===== config.mk =====
export PLATFORM = ihp-sg13g2
export DESIGN_NAME = sa_input_skewer
export DESIGN_NICKNAME = d
export VERILOG_FILES = /design/src/rtl/sa_pkg.sv /design/src/rtl/sa_skew_delay_line.sv /design/src/rtl/sa_input_skewer.sv
export SDC_FILE = /design/constraint.sdc
export NUM_CORES = 1
export LEC_CHECK = 0
export ABC_AREA = 1
export ABC_CLOCK_PERIOD_IN_PS = 900
export BUFFER_PORTS_ARGS = -buffer_cell sg13g2_buf_2
export CAP_MARGIN = 20
export CORE_MARGIN = 17
export CORE_UTILIZATION = 49
export CTS_CLUSTER_SIZE = 5
export DETAILED_ROUTE_END_ITERATION = 8
export PLACE_DENSITY_LB_ADDON = 0.15
export SYNTH_ARGS = -nofsm -noshare
export SYNTH_HDL_FRONTEND = slang
export SYNTH_SLANG_ARGS = --single-unit
export TNS_END_PERCENT = 50

===== constraint.sdc =====
create_clock -name clk -period 0.9 [get_ports clk]
set_clock_uncertainty 0.1 [all_clocks]
set_input_delay 0.045 -clock clk [delete_from_list [all_inputs] [get_ports clk]]
set_output_delay 0.045 -clock clk [all_outputs]
set_load 0.05 [all_outputs]

===== src/rtl/sa_pkg.sv =====
// Shared definitions for the systolic-array input skewer.
//   skew_state_e : skewer FSM states
//   act_vec_t    : one activation element per SA row
//   DRAIN_2X2    : number of zero drain beats needed in 2x2 mode
package sa_pkg;

  localparam int SA_BIT_WIDTH = 4;
  localparam int SA_DIMENSION = 4;
  localparam int DRAIN_2X2    = 1;

  typedef enum logic [1:0] {
    IDLE,
    STREAM,
    DRAIN
  } skew_state_e;

  typedef logic [SA_DIMENSION-1:0][SA_BIT_WIDTH-1:0] act_vec_t;

endpackage


===== src/rtl/sa_skew_delay_line.sv =====
// Shift chain of DEPTH registers used as one skew lane.
// Ports:
//   clk        rising-edge clock
//   rst_ni     asynchronous active-low clear of every stage
//   shift_en_i 1 = shift din_i in and move every stage one step
//   din_i      element entering the lane
//   dout_o     oldest stage (lane output)
module sa_skew_delay_line #(
  parameter int BIT_WIDTH = 4,
  parameter int DEPTH     = 1
) (
  input  logic                 clk,
  input  logic                 rst_ni,
  input  logic                 shift_en_i,
  input  logic [BIT_WIDTH-1:0] din_i,
  output logic [BIT_WIDTH-1:0] dout_o
);

  logic [DEPTH-1:0][BIT_WIDTH-1:0] stage_q;

  always_ff @(posedge clk or negedge rst_ni) begin
    if (!rst_ni) begin
      stage_q <= '0;
    end else if (shift_en_i) begin
      stage_q[0] <= din_i;
      for (int i = 1; i < DEPTH; i++) begin
        stage_q[i] <= stage_q[i-1];
      end
    end
  end

  assign dout_o = stage_q[DEPTH-1];

endmodule


===== src/rtl/sa_input_skewer.sv =====
// Feeds the systolic array's input_left bus. Accepts one activation vector per
// beat, delays row r by r extra beats so operands meet diagonally, and flushes
// the lanes with zero beats at frame end. pe_enable tells the array when the
// skew pipeline advanced, so data and enable leave the registers together.
// Ports:
//   clk        rising-edge clock
//   reset      asynchronous active-low reset
//   out_model  1 = 4x4 mode, 0 = 2x2 mode (latched when a frame starts)
//   sa_stall   downstream hold; nothing advances while high
//   in_valid / in_ready / in_last / in_vec : upstream beat handshake
//   out_left   skewed data, row r in bits [r*BIT_WIDTH +: BIT_WIDTH]
//   pe_enable  array consumes out_left this cycle
//   busy       frame in progress
//   frame_done one-cycle pulse after the final drain beat
module sa_input_skewer
  import sa_pkg::*;
#(
  parameter int BIT_WIDTH = SA_BIT_WIDTH,
  parameter int DIMENSION = SA_DIMENSION
) (
  input  logic                           clk,
  input  logic                           reset,
  input  logic                           out_model,
  input  logic                           sa_stall,
  input  logic                           in_valid,
  output logic                           in_ready,
  input  logic                           in_last,
  input  logic [DIMENSION*BIT_WIDTH-1:0] in_vec,
  output logic [DIMENSION*BIT_WIDTH-1:0] out_left,
  output logic                           pe_enable,
  output logic                           busy,
  output logic                           frame_done
);

  localparam int CW = $clog2(DIMENSION) + 1;

  skew_state_e   state_q;
  logic          mode_q;
  logic [CW-1:0] drain_cnt_q;
  logic          pe_enable_q;
  logic          drain_end_q;
  logic          frame_done_q;

  logic accept;
  logic drain_adv;
  logic advance;
  logic in_drain;
  logic mode_eff;

  // Number of zero beats needed to empty the deepest active lane.
  function automatic logic [CW-1:0] drain_load(input logic mode_4x4);
    return mode_4x4 ? CW'(DIMENSION - 1) : CW'(DRAIN_2X2);
  endfunction

  assign in_drain  = (state_q == DRAIN);
  assign in_ready  = !sa_stall && ((state_q == IDLE) || (state_q == STREAM));
  assign accept    = in_valid && in_ready;
  assign drain_adv = in_drain && !sa_stall;
  assign advance   = accept || drain_adv;
  // The first beat of a frame must already use the mode being latched.
  assign mode_eff  = (state_q == IDLE) ? out_model : mode_q;

  genvar gi;
  generate
    for (gi = 0; gi < DIMENSION; gi++) begin : g_lane
      logic [BIT_WIDTH-1:0] lane_din;

      if (gi >= 2) begin : g_gated
        // Rows beyond the 2x2 sub-array are fed zeros in 2x2 mode.
        assign lane_din = (in_drain || !mode_eff) ? '0
                                                  : in_vec[gi*BIT_WIDTH +: BIT_WIDTH];
      end else begin : g_always
        assign lane_din = in_drain ? '0 : in_vec[gi*BIT_WIDTH +: BIT_WIDTH];
      end

      sa_skew_delay_line #(
        .BIT_WIDTH(BIT_WIDTH),
        .DEPTH    (gi + 1)
      ) u_lane (
        .clk       (clk),
        .rst_ni    (reset),
        .shift_en_i(advance),
        .din_i     (lane_din),
        .dout_o    (out_left[gi*BIT_WIDTH +: BIT_WIDTH])
      );
    end
  endgenerate

  always_ff @(posedge clk or negedge reset) begin
    if (!reset) begin
      state_q      <= IDLE;
      mode_q       <= 1'b1;
      drain_cnt_q  <= '0;
      pe_enable_q  <= 1'b0;
      drain_end_q  <= 1'b0;
      frame_done_q <= 1'b0;
    end else begin
      pe_enable_q  <= advance;
      // Two-stage pulse: the FSM is back in IDLE one cycle before frame_done.
      drain_end_q  <= 1'b0;
      frame_done_q <= drain_end_q;
      case (state_q)
        IDLE: begin
          if (accept) begin
            mode_q <= out_model;
            if (in_last) begin
              state_q     <= DRAIN;
              drain_cnt_q <= drain_load(out_model);
            end else begin
              state_q <= STREAM;
            end
          end
        end
        STREAM: begin
          if (accept && in_last) begin
            state_q     <= DRAIN;
            drain_cnt_q <= drain_load(mode_q);
          end
        end
        DRAIN: begin
          if (drain_adv) begin
            if (drain_cnt_q == CW'(1)) begin
              state_q     <= IDLE;
              drain_cnt_q <= '0;
              drain_end_q <= 1'b1;
            end else begin
              drain_cnt_q <= drain_cnt_q - CW'(1);
            end
          end
        end
        default: state_q <= IDLE;
      endcase
    end
  end

  assign pe_enable  = pe_enable_q;
  assign frame_done = frame_done_q;
  assign busy       = (state_q != IDLE);

endmodule


==> key figures, run 1 <==
Run status
  • Status: complete, but fails checks
  • Failing checks: negative setup slack

GRT
  • Largest net degree at the start of global routing: 9
  • Initial antenna violation count: 0
  • GR Util Metal4: 0
  • Vias in the first global route: 1574
  • Total gr overflow: 0
  • GRT Resource Usage Total: 0.06042
  • GR Util Metal3: 0.09138
  • First-pass GRT wire length: 9734 µm
  • GR peak layer: Metal2
  • Metal2 Use GR: 0.1581

Synthesis
  • Avg Cell Area, Syn: 18.39 µm²
  • Sequential area share after synthesis: 0.6306
  • Most frequent cell after synthesis: dfrbpq_1
  • Ys Warns: 1
  • Cell taking the most area after synthesis: dfrbpq_1
  • Synth cell types: 20
  • Synth Register Bits: 49
  • Synth top cells by count: 49 x dfrbpq_1, 29 x inv_1, 23 x nand2_1, 23 x o21ai_1, 16 x nor2_1
  • Post-synth top flop: dfrbpq_1
  • Share of the synthesized area in the top cell type: 0.6306
  • Synthesized Nets: 229
  • Cell count after synthesis: 207
  • Largest cells by area after synthesis: dfrbpq_1 63%, o21ai_1 5.5%, nand2_1 4.4%
  • Mapped cell area: 3807 µm²

Detailed routing
  • Routed Antenna Nets: 0
  • Vias per inst: 5.123
  • WL Metal2: 3428 µm
  • Via count: 1537
  • Total wire length: 6152 µm
  • DRT iter0 DRCs: 66
  • Routed len/inst: 20.51 µm
  • Wire length on Metal3: 2573 µm
  • Drt first pass iters: 4
  • DRC: 0
  • Metal4 Wirelength: 150 µm

Place
  • Placed insts: 261
  • Dpl cell area: 4324 µm²
  • GPL Wtd Cong: 0.5370
  • Port Buffers: 41
  • Placement Setup Slack: -0.06289 ns
  • Hpwl dp: 4408 µm

Critical path
  • Critical Path Sink Type: register
  • WP buf/inv: 3
  • Slowest stage delay, CP: 0.22 ns
  • WS Path Type: register to register
  • Critical Path Start Type: register
  • Critical-path maximum fanout: 8
  • Critical Path Slowest Stage Cell: dfrbpq_2
  • CP required: 0.91 ns
  • Arrival time worst endpoint: 0.98 ns
  • Worst Reg2Reg Path Length in Cells: 8
  • WP depth: 8
  • CP top delay family: simple AND/OR/NAND/NOR gates
  • Crit-path cells: inv_4 > nor2_2 > nand2_2 > nand2_2 > buf_8 > buf_8 > nor2_1 > a21oi_1

Clocking
  • Root buf cell: buf_4
  • Total CTS buffers: 9
  • TritonCTS Sinks: 49
  • Worst-case clock buffer depth: 2
  • Skew-Pair Late Insertion Delay: 0.23 ns
  • CTS tree: built
  • Worst-path clk slew: 0.05 ns
  • H-tree Lvls: 3

STA
  • Final setup fails: 39
  • Final Cycle Share: 1.077
  • Worst Tran Pin Value: 0.1960 ns
  • Fmax: 1.032 GHz
  • Max-fanout violation count: 0
  • Slew Viols, Final: 0
  • PnR worst setup slack: -0.06941 ns
  • Hold Vio Cnt, Final: 0
  • Post-layout min period: 0.9694 ns
  • Slew HR: 0.9218
  • RSZ-0062 raised after global routing: true

Layout
  • ANT cells: 0
  • Layout Cells excl Fill: 300
  • Final Instance Area: 4948 µm²
  • Share of layout cells above drive strength 1: 0.2800
  • Area growth syn-to-layout: 29.98%
  • Fin nets: 317

Floorplanning
  • Tapcells: 0
  • Die Y: 122.1 µm
  • Initial core utilization: 0.5211
  • Chip width: 122.1 µm
  • I/O pin cnt: 42
  • Site Rows: 22
  • Core box area: 7305 µm²
  • Die footprint: 14920 µm²

Worst hold path
  • Worst hold path type: primary input to register
  • Hold depth: 5

Flow run
  • Maxcap violations: 0

Power
  • P_leak: 188.9 nW
  • Maximum VDD drop: 11970 µV
  • Pwr per Cell Area: 1601 nW/µm²
  • PnR Total Power: 7.923 mW
[registers in the layout, indices dropped and copies added, names as in the netlist]
register               cells
drain_cnt_q                3
drain_end_q                1
frame_done                 1
g_lane.u_lane.dout_o      16
g_lane.u_lane.stage_q     24
mode_q                     1
pe_enable                  1
state_q                    2
[final cells by class]
class	count	area, µm²
Sequential cell	49	2404
Timing Repair Buffer	98	1181
Multi-Input combinational cell	107	1023
Fill cell	332	2357
Inverter	30	170.6
Clock inverter	7	38.10
Clock buffer	9	130.6
[through the flow]
stage	setup TNS [ns]	hold WS [ns]	utilization
floorplan	-6.258	0.02634	-
global placement	-0.6369	0.08781	0.5919
detailed placement	-1.242	0.08701	0.5919
CTS	-2.148	0.01488	0.6694
global route	-4.473	0.02049	0.6773
finish	-1.717	0.02966	0.6773
[worst paths after layout]
| check | slack, ns | from | endpoint |
|---|---|---|---|
| max in group asynchronous | 0.10 | reset | drain_cnt_q[2] |
| min in group asynchronous | 0.31 | reset | g_lane[1].u_lane.stage_q[3] |
| hold / removal | 0.03 | in_valid | state_q[0] |
| setup reg to reg | -0.07 | state_q[1] | g_lane[1].u_lane.dout_o[1] |
| setup / recovery | -0.07 | state_q[1] | g_lane[1].u_lane.dout_o[1] |
| hold reg to reg | 0.10 | drain_end_q | frame_done |
[worst min-delay path, cell delays in order]
cell and delay (ns):
buf_2 0.07, nand2_2 0.04, buf_1 0.07, nor4_1 0.04, nand2b_1 0.07
[cells in the final DEF, fill, tap and decap left out, drive strengths merged]
| master | netlist | layout |
|---|---|---|
| buf | 21 | 86 |
| dfrbpq | 49 | 49 |
| inv | 30 | 37 |
| nand2 | 26 | 26 |
| o21ai | 23 | 23 |
| dlygate4sd3 | 0 | 21 |
| nor2 | 17 | 17 |
| a21oi | 15 | 15 |
| nand3 | 12 | 12 |
| mux2 | 8 | 8 |
| xnor2 | 2 | 2 |
| nor3 | 1 | 1 |
| and2 | 1 | 1 |
| nor4 | 1 | 1 |
| nand2b | 1 | 1 |
[per-layer routing]
metal | part of all wire | vias up
Metal5 | 0 | -
Metal4 | 0.024 | 0
Metal3 | 0.42 | 20
Metal2 | 0.56 | 639
Metal1 | - | 878
[where the power goes]
part	switching, mW	internal [mW]
registers	0.281	4.27
logic	1.46	1.04
clock network	0.478	0.392
[cell families after synthesis]
| logic type | share of synthesized area |
|---|---|
| compound gates | 0.09056 |
| xor+xnor | 0.007626 |
| simple gates | 0.1244 |
| mux | 0.03813 |
| buf+inv | 0.1087 |
| flops | 0.6306 |
[repair_timing]
action,4_1_cts,5_1_grt
endpoints found under the setup margin,44,48
hold buffers,21,0
pin swaps,3,2
resized for setup,9,9
hold endpoints to repair,25,0
setup buffers,1,1
Note: power is estimated with default switching activity, not from simulation.
==> run 2: changes to the inputs <==
--- a/config.mk
+++ b/config.mk
@@ -14,6 +14,7 @@
 export CTS_CLUSTER_SIZE = 5
 export DETAILED_ROUTE_END_ITERATION = 8
 export PLACE_DENSITY_LB_ADDON = 0.15
+export SKIP_LAST_GASP = 1
 export SYNTH_ARGS = -nofsm -noshare
 export SYNTH_HDL_FRONTEND = slang
 export SYNTH_SLANG_ARGS = --single-unit
==> key figures, run 2 (synthesis gave the netlist of run 1 again) <==
Run status
  • Status: complete, but fails checks
  • Failing checks: negative setup slack

Clocking
  • TritonCTS Sinks: 49
  • Worst-path clk slew: 0.05 ns
  • Skew-Pair Late Insertion Delay: 0.23 ns
  • CTS tree: built
  • Total CTS buffers: 9
  • H-tree Lvls: 3
  • Root buf cell: buf_4
  • Worst-case clock buffer depth: 2

Layout
  • Area growth syn-to-layout: 28.74%
  • Commonest non-fill, non-tap cell in the layout: buf_2
  • Final Instance Area: 4901 µm²
  • Commonest cells after routing, fill and taps aside: 48 x buf_2, 47 x dfrbpq_1, 35 x inv_1, 23 x o21ai_1, 21 x nand2_1
  • Layout Cells excl Fill: 299
  • Share of layout cells above drive strength 1: 0.2709
  • ANT cells: 0
  • Fin nets: 316
  • Max FFs per register: 24
  • Biggest register: g_lane.u_lane.stage_q
  • Layout Utilization: 0.6709

Power
  • Pwr per Cell Area: 1606 nW/µm²
  • P_leak: 189.5 nW
  • Maximum VDD drop: 11080 µV

STA
  • Fmax: 1.034 GHz
  • Max-fanout violation count: 0
  • PnR worst setup slack: -0.06690 ns
  • Slew HR: 0.9220
  • Hold Vio Cnt, Final: 0
  • Worst Tran Pin Value: 0.1956 ns
  • Post-layout min period: 0.9669 ns
  • Final Cycle Share: 1.074
  • Slew Viols, Final: 0
  • RSZ-0062 raised after global routing: true
  • Hold WS: 0.006053 ns
  • Final setup fails: 40

Critical path
  • Critical Path Sink Type: register
  • WS Path Type: register to register
  • Slowest stage delay, CP: 0.22 ns
  • WP buf/inv: 2
  • Critical Path Start Type: register
  • Critical-path maximum fanout: 6
  • Most Frequent Cell on Critical Path: nand2_2
  • Crit-path cells: inv_4 > nor2_2 > nand2_2 > nand2_2 > buf_2 > mux2_1
  • CP top delay family: flip-flops
  • Arrival time worst endpoint: 0.99 ns
  • Critical Path Slowest Stage Cell: dfrbpq_2
  • CP required: 0.92 ns

Place
  • Placed insts: 261
  • Dpl cell area: 4324 µm²
  • Port Buffers: 41
  • Placement Setup Slack: -0.06289 ns
  • GPL Wtd Cong: 0.5370
  • Hpwl dp: 4408 µm

GRT
  • Largest net degree at the start of global routing: 9
  • Total gr overflow: 0
  • Vias in the first global route: 1578
  • GRT Resource Usage Total: 0.05979
  • First-pass GRT wire length: 9633 µm
  • Initial antenna violation count: 0

Floorplanning
  • Site Rows: 22
  • Core box area: 7305 µm²
  • Die Y: 122.1 µm
  • Die footprint: 14920 µm²
  • Chip width: 122.1 µm
  • Initial core utilization: 0.5211
  • Tapcells: 0
  • I/O pin cnt: 42

Flow run
  • Maxcap violations: 0

Detailed routing
  • Routed Antenna Nets: 0
  • Drt first pass iters: 4
  • Routed len/inst: 20.39 µm
  • DRC: 0
  • Vias per inst: 5.100
  • DRT iter0 DRCs: 58
  • Total wire length: 6098 µm
  • Via count: 1525

Worst hold path
  • Worst hold path type: primary input to register
## run 2: metal layers
layer   global-route usage  wire length, µm  vias to the layer above
Metal5                   0                0                        -
Metal4                   0               89                        0
Metal3             0.09113             2579                       17
Metal2              0.1555             3429                      633
Metal1                   -                -                      875
## run 2: final timing paths
kind,from,to,slack (ns),cells past startpoint
max in group asynchronous,reset,drain_cnt_q[2],0.10,4
setup / recovery,state_q[1],g_lane[3].u_lane.dout_o[0],-0.07,6
hold reg to reg,drain_end_q,frame_done,0.10,0
min in group asynchronous,reset,g_lane[1].u_lane.stage_q[3],0.32,2
hold / removal,out_model,drain_cnt_q[1],0.006,5
setup reg to reg,state_q[1],g_lane[3].u_lane.dout_o[0],-0.07,6
## run 2: metrics by stage
stage | TNS (ns) | power, mW
4_1_cts | -2.219 | 7.899
5_1_grt | -4.388 | 8.252
3_5_place_dp | -1.242 | 6.916
6_report | -1.724 | 7.873
3_3_place_gp | -0.6369 | 6.869
2_1_floorplan | -6.258 | 6.317
## run 2: timing repair
| item | 4_1_cts | 5_1_grt |
|---|---|---|
| hold buffers | 20 | 0 |
| cloned | 0 | 0 |
| hold endpoints to repair | 23 | 0 |
| gates resized for setup | 7 | 5 |
| setup buffers | 1 | 1 |
| endpoints found under the setup margin | 44 | 48 |
| pin swaps | 3 | 2 |
## run 2: cell type report
class                      count  area [µm²]
clock inverter                 7       38.10
sequential                    49        2404
timing repair buffer          97        1143
clock buffer                   9       130.6
fill                         340        2404
inverter                      30       170.6
multi-input combinational    107        1014
## run 2: worst register-to-register path, delay by kind of cell, from the launching register on
kind                   cells  stage delay [ns]
DFF                        1             0.22
buffers and inverters      2             0.17
muxes                      1             0.16
and+or+nand+nor            3             0.21
## run 2: report_power, final
part | internal [mW] | switching (mW)
clock network | 0.392 | 0.479
registers | 4.27 | 0.278
logic | 1.00 | 1.45
total | 5.67 | 2.21
==> run 3: changes to the inputs <==
--- a/config.mk
+++ b/config.mk
@@ -5,7 +5,6 @@
 export SDC_FILE = /design/constraint.sdc
 export NUM_CORES = 1
 export LEC_CHECK = 0
-export ABC_AREA = 1
 export ABC_CLOCK_PERIOD_IN_PS = 900
 export BUFFER_PORTS_ARGS = -buffer_cell sg13g2_buf_2
 export CAP_MARGIN = 20
==> key figures, run 3 <==
Synthesis
  • Post-synth top flop: dfrbpq_1
  • Synthesized Nets: 195
  • Mapped cell area: 3747 µm²
  • Synth top cells by count: 49 x dfrbpq_1, 26 x mux2_1, 20 x o21ai_1
  • Synth cell types: 22
  • Avg Cell Area, Syn: 21.66 µm²
  • Largest cells by area after synthesis: dfrbpq_1 64%, mux2_1 13%, o21ai_1 4.8%
  • Sequential area share after synthesis: 0.6407
  • Synth Register Bits: 49
  • Share of the synthesized area in the top cell type: 0.6407
  • Most frequent cell after synthesis: dfrbpq_1
  • Cell taking the most area after synthesis: dfrbpq_1
  • Ys Warns: 1
  • Cell count after synthesis: 173

GRT
  • Initial antenna violation count: 0
  • Total gr overflow: 0
  • GRT Resource Usage Total: 0.05966
  • Largest net degree at the start of global routing: 9
  • Vias in the first global route: 1568
  • First-pass GRT wire length: 9525 µm

Detailed routing
  • Routed len/inst: 22.28 µm
  • Drt first pass iters: 4
  • DRC: 0
  • Total wire length: 6082 µm
  • Vias per inst: 5.238
  • Routed Antenna Nets: 0
  • Via count: 1430
  • DRT iter0 DRCs: 68

Critical path
  • Arrival time worst endpoint: 1.02 ns
  • Critical Path Slowest Stage Cell: dfrbpq_2
  • WP depth: 5
  • WS Path Type: register to register
  • Critical-path maximum fanout: 7
  • Critical Path Start Type: register
  • WP buf/inv: 2
  • Slowest stage delay, CP: 0.21 ns
  • Crit-path cells: nand2b_2 > a21oi_2 > buf_8 > buf_8 > mux2_1
  • CP top delay family: flip-flops
  • Most Frequent Cell on Critical Path: buf_8
  • Critical Path Sink Type: register
  • Worst Reg2Reg Path Length in Cells: 5
  • CP required: 0.92 ns

Place
  • Port Buffers: 41
  • Dpl cell area: 4302 µm²
  • Hpwl dp: 4408 µm
  • Placement Setup Slack: -0.1134 ns
  • GPL Wtd Cong: 0.5561
  • Placed insts: 233

Power
  • P_leak: 181.4 nW
  • PnR Total Power: 7.594 mW
  • Clk pwr share: 0.115
  • Switching share of power: 0.2541
  • Sequential Power Share: 0.592
  • Pwr per Cell Area: 1537 nW/µm²
  • Maximum VDD drop: 7831 µV
  • Psw: 1.930 mW
  • Combinational share of power: 0.294
  • Internal power: 5.664 mW

Worst hold path
  • Hold depth: 4
  • Worst hold path type: primary input to register

Layout
  • Area growth syn-to-layout: 31.86%
  • Commonest cells after routing, fill and taps aside: 47 x dfrbpq_1, 47 x buf_2, 26 x mux2_1, 26 x buf_1, 25 x inv_1
  • Fin nets: 290
  • Layout Utilization: 0.6838
  • Layout Cells excl Fill: 273
  • ANT cells: 0
  • Share of layout cells above drive strength 1: 0.2821
  • Biggest register: g_lane.u_lane.stage_q
  • Max FFs per register: 24
  • Final Instance Area: 4941 µm²

Floorplanning
  • Chip width: 121.4 µm
  • Die Y: 121.4 µm
  • Die footprint: 14750 µm²
  • I/O pin cnt: 42
  • Initial core utilization: 0.5186
  • Tapcells: 0
  • Site Rows: 22
  • Core box area: 7225 µm²

STA
  • Slew HR: 0.9152
  • Worst Tran Pin Value: 0.2127 ns
  • Fmax: 0.9975 GHz
  • Post-layout min period: 1.002 ns
  • Slew Viols, Final: 0
  • Hold WS: 0.04797 ns
  • RSZ-0062 raised after global routing: true
  • Sum Neg Setup Slack: -3.670 ns
  • PnR worst setup slack: -0.1025 ns
  • Final Cycle Share: 1.114
  • Hold Vio Cnt, Final: 0
  • Max-fanout violation count: 0
  • Final setup fails: 48

Clocking
  • Worst-path clk slew: 0.05 ns
  • Total CTS buffers: 9
  • CTS tree: built
  • H-tree Lvls: 3
  • Skew-Pair Late Insertion Delay: 0.23 ns
  • Root buf cell: buf_4
  • TritonCTS Sinks: 49
  • Worst-case clock buffer depth: 2

Run status
  • Failing checks: negative setup slack
  • Status: complete, but fails checks

Flow run
  • Maxcap violations: 0
run 3: changes by cell type in the layout (fill, tap and decap cells not counted), moves of 10 or more:
cell and change:
a21oi_1 -12, inv_1 -10, mux2_1 +18, nand2_1 -13, nand3_1 -12, nor2_1 -12
run 3: what timing repair did:
item | in CTS | in global routing
resized for setup | 8 | 4
pin swaps | 3 | 2
setup endpoints to repair | 47 | 49
gates cloned | 0 | 0
setup buffers | 1 | 3
hold buffers | 20 | 0
endpoints found under the hold margin | 23 | 0
run 3: power by group through the flow:
stage	Combinational, mW	Sequential [mW]	Clock, mW
after floorplan	1.41	4.58	0
after global placement	2.00	4.50	0
after detailed placement	2.05	4.53	0
after CTS	2.19	4.50	0.899
after global routing	2.38	4.57	0.975
final	2.23	4.49	0.870
run 3: worst register-to-register path, delay by kind of cell, from the launching register on:
kind / cells / stage delay [ns]
flops: 1 / 0.21
simple gates: 1 / 0.13
mux: 1 / 0.15
compound gates: 1 / 0.11
buf+inv: 2 / 0.19
run 3: area by class of cell:
cell class                      instances  area [µm²]
Sequential cell                        49        2404
Fill cell                             336        2284
Timing Repair Buffer                  102        1188
Multi-Input combinational cell         88        1081
Clock buffer                            9       130.6
Inverter                               18       97.98
Clock inverter                          7       38.10
run 3: final timing paths:
kind,start,to,slack (ns)
min,sa_stall,pe_enable,0.05
max,state_q[1],g_lane[2].u_lane.stage_q[5],-0.10
min reg2reg,drain_end_q,frame_done,0.10
min in group asynchronous,reset,g_lane[3].u_lane.stage_q[3],0.32
max in group asynchronous,reset,g_lane[2].u_lane.dout_o[1],0.11
max reg2reg,state_q[1],g_lane[2].u_lane.stage_q[5],-0.10
run 3: cell families after synthesis:
logic type / share of synthesized area
buf+inv: 0.07893
simple gates: 0.08620
compound gates: 0.06441
mux: 0.1259
flops: 0.6407
xor+xnor: 0.003874
run 3: layer usage:
metal | global-route usage | wire (µm) | part of all wire | vias to the layer above
Metal1 | - | - | - | 796
Metal2 | 0.1599 | 3582 | 0.59 | 624
Metal5 | 0 | 0 | 0 | -
Metal4 | 0 | 46 | 0.0076 | 0
Metal3 | 0.08734 | 2454 | 0.40 | 10
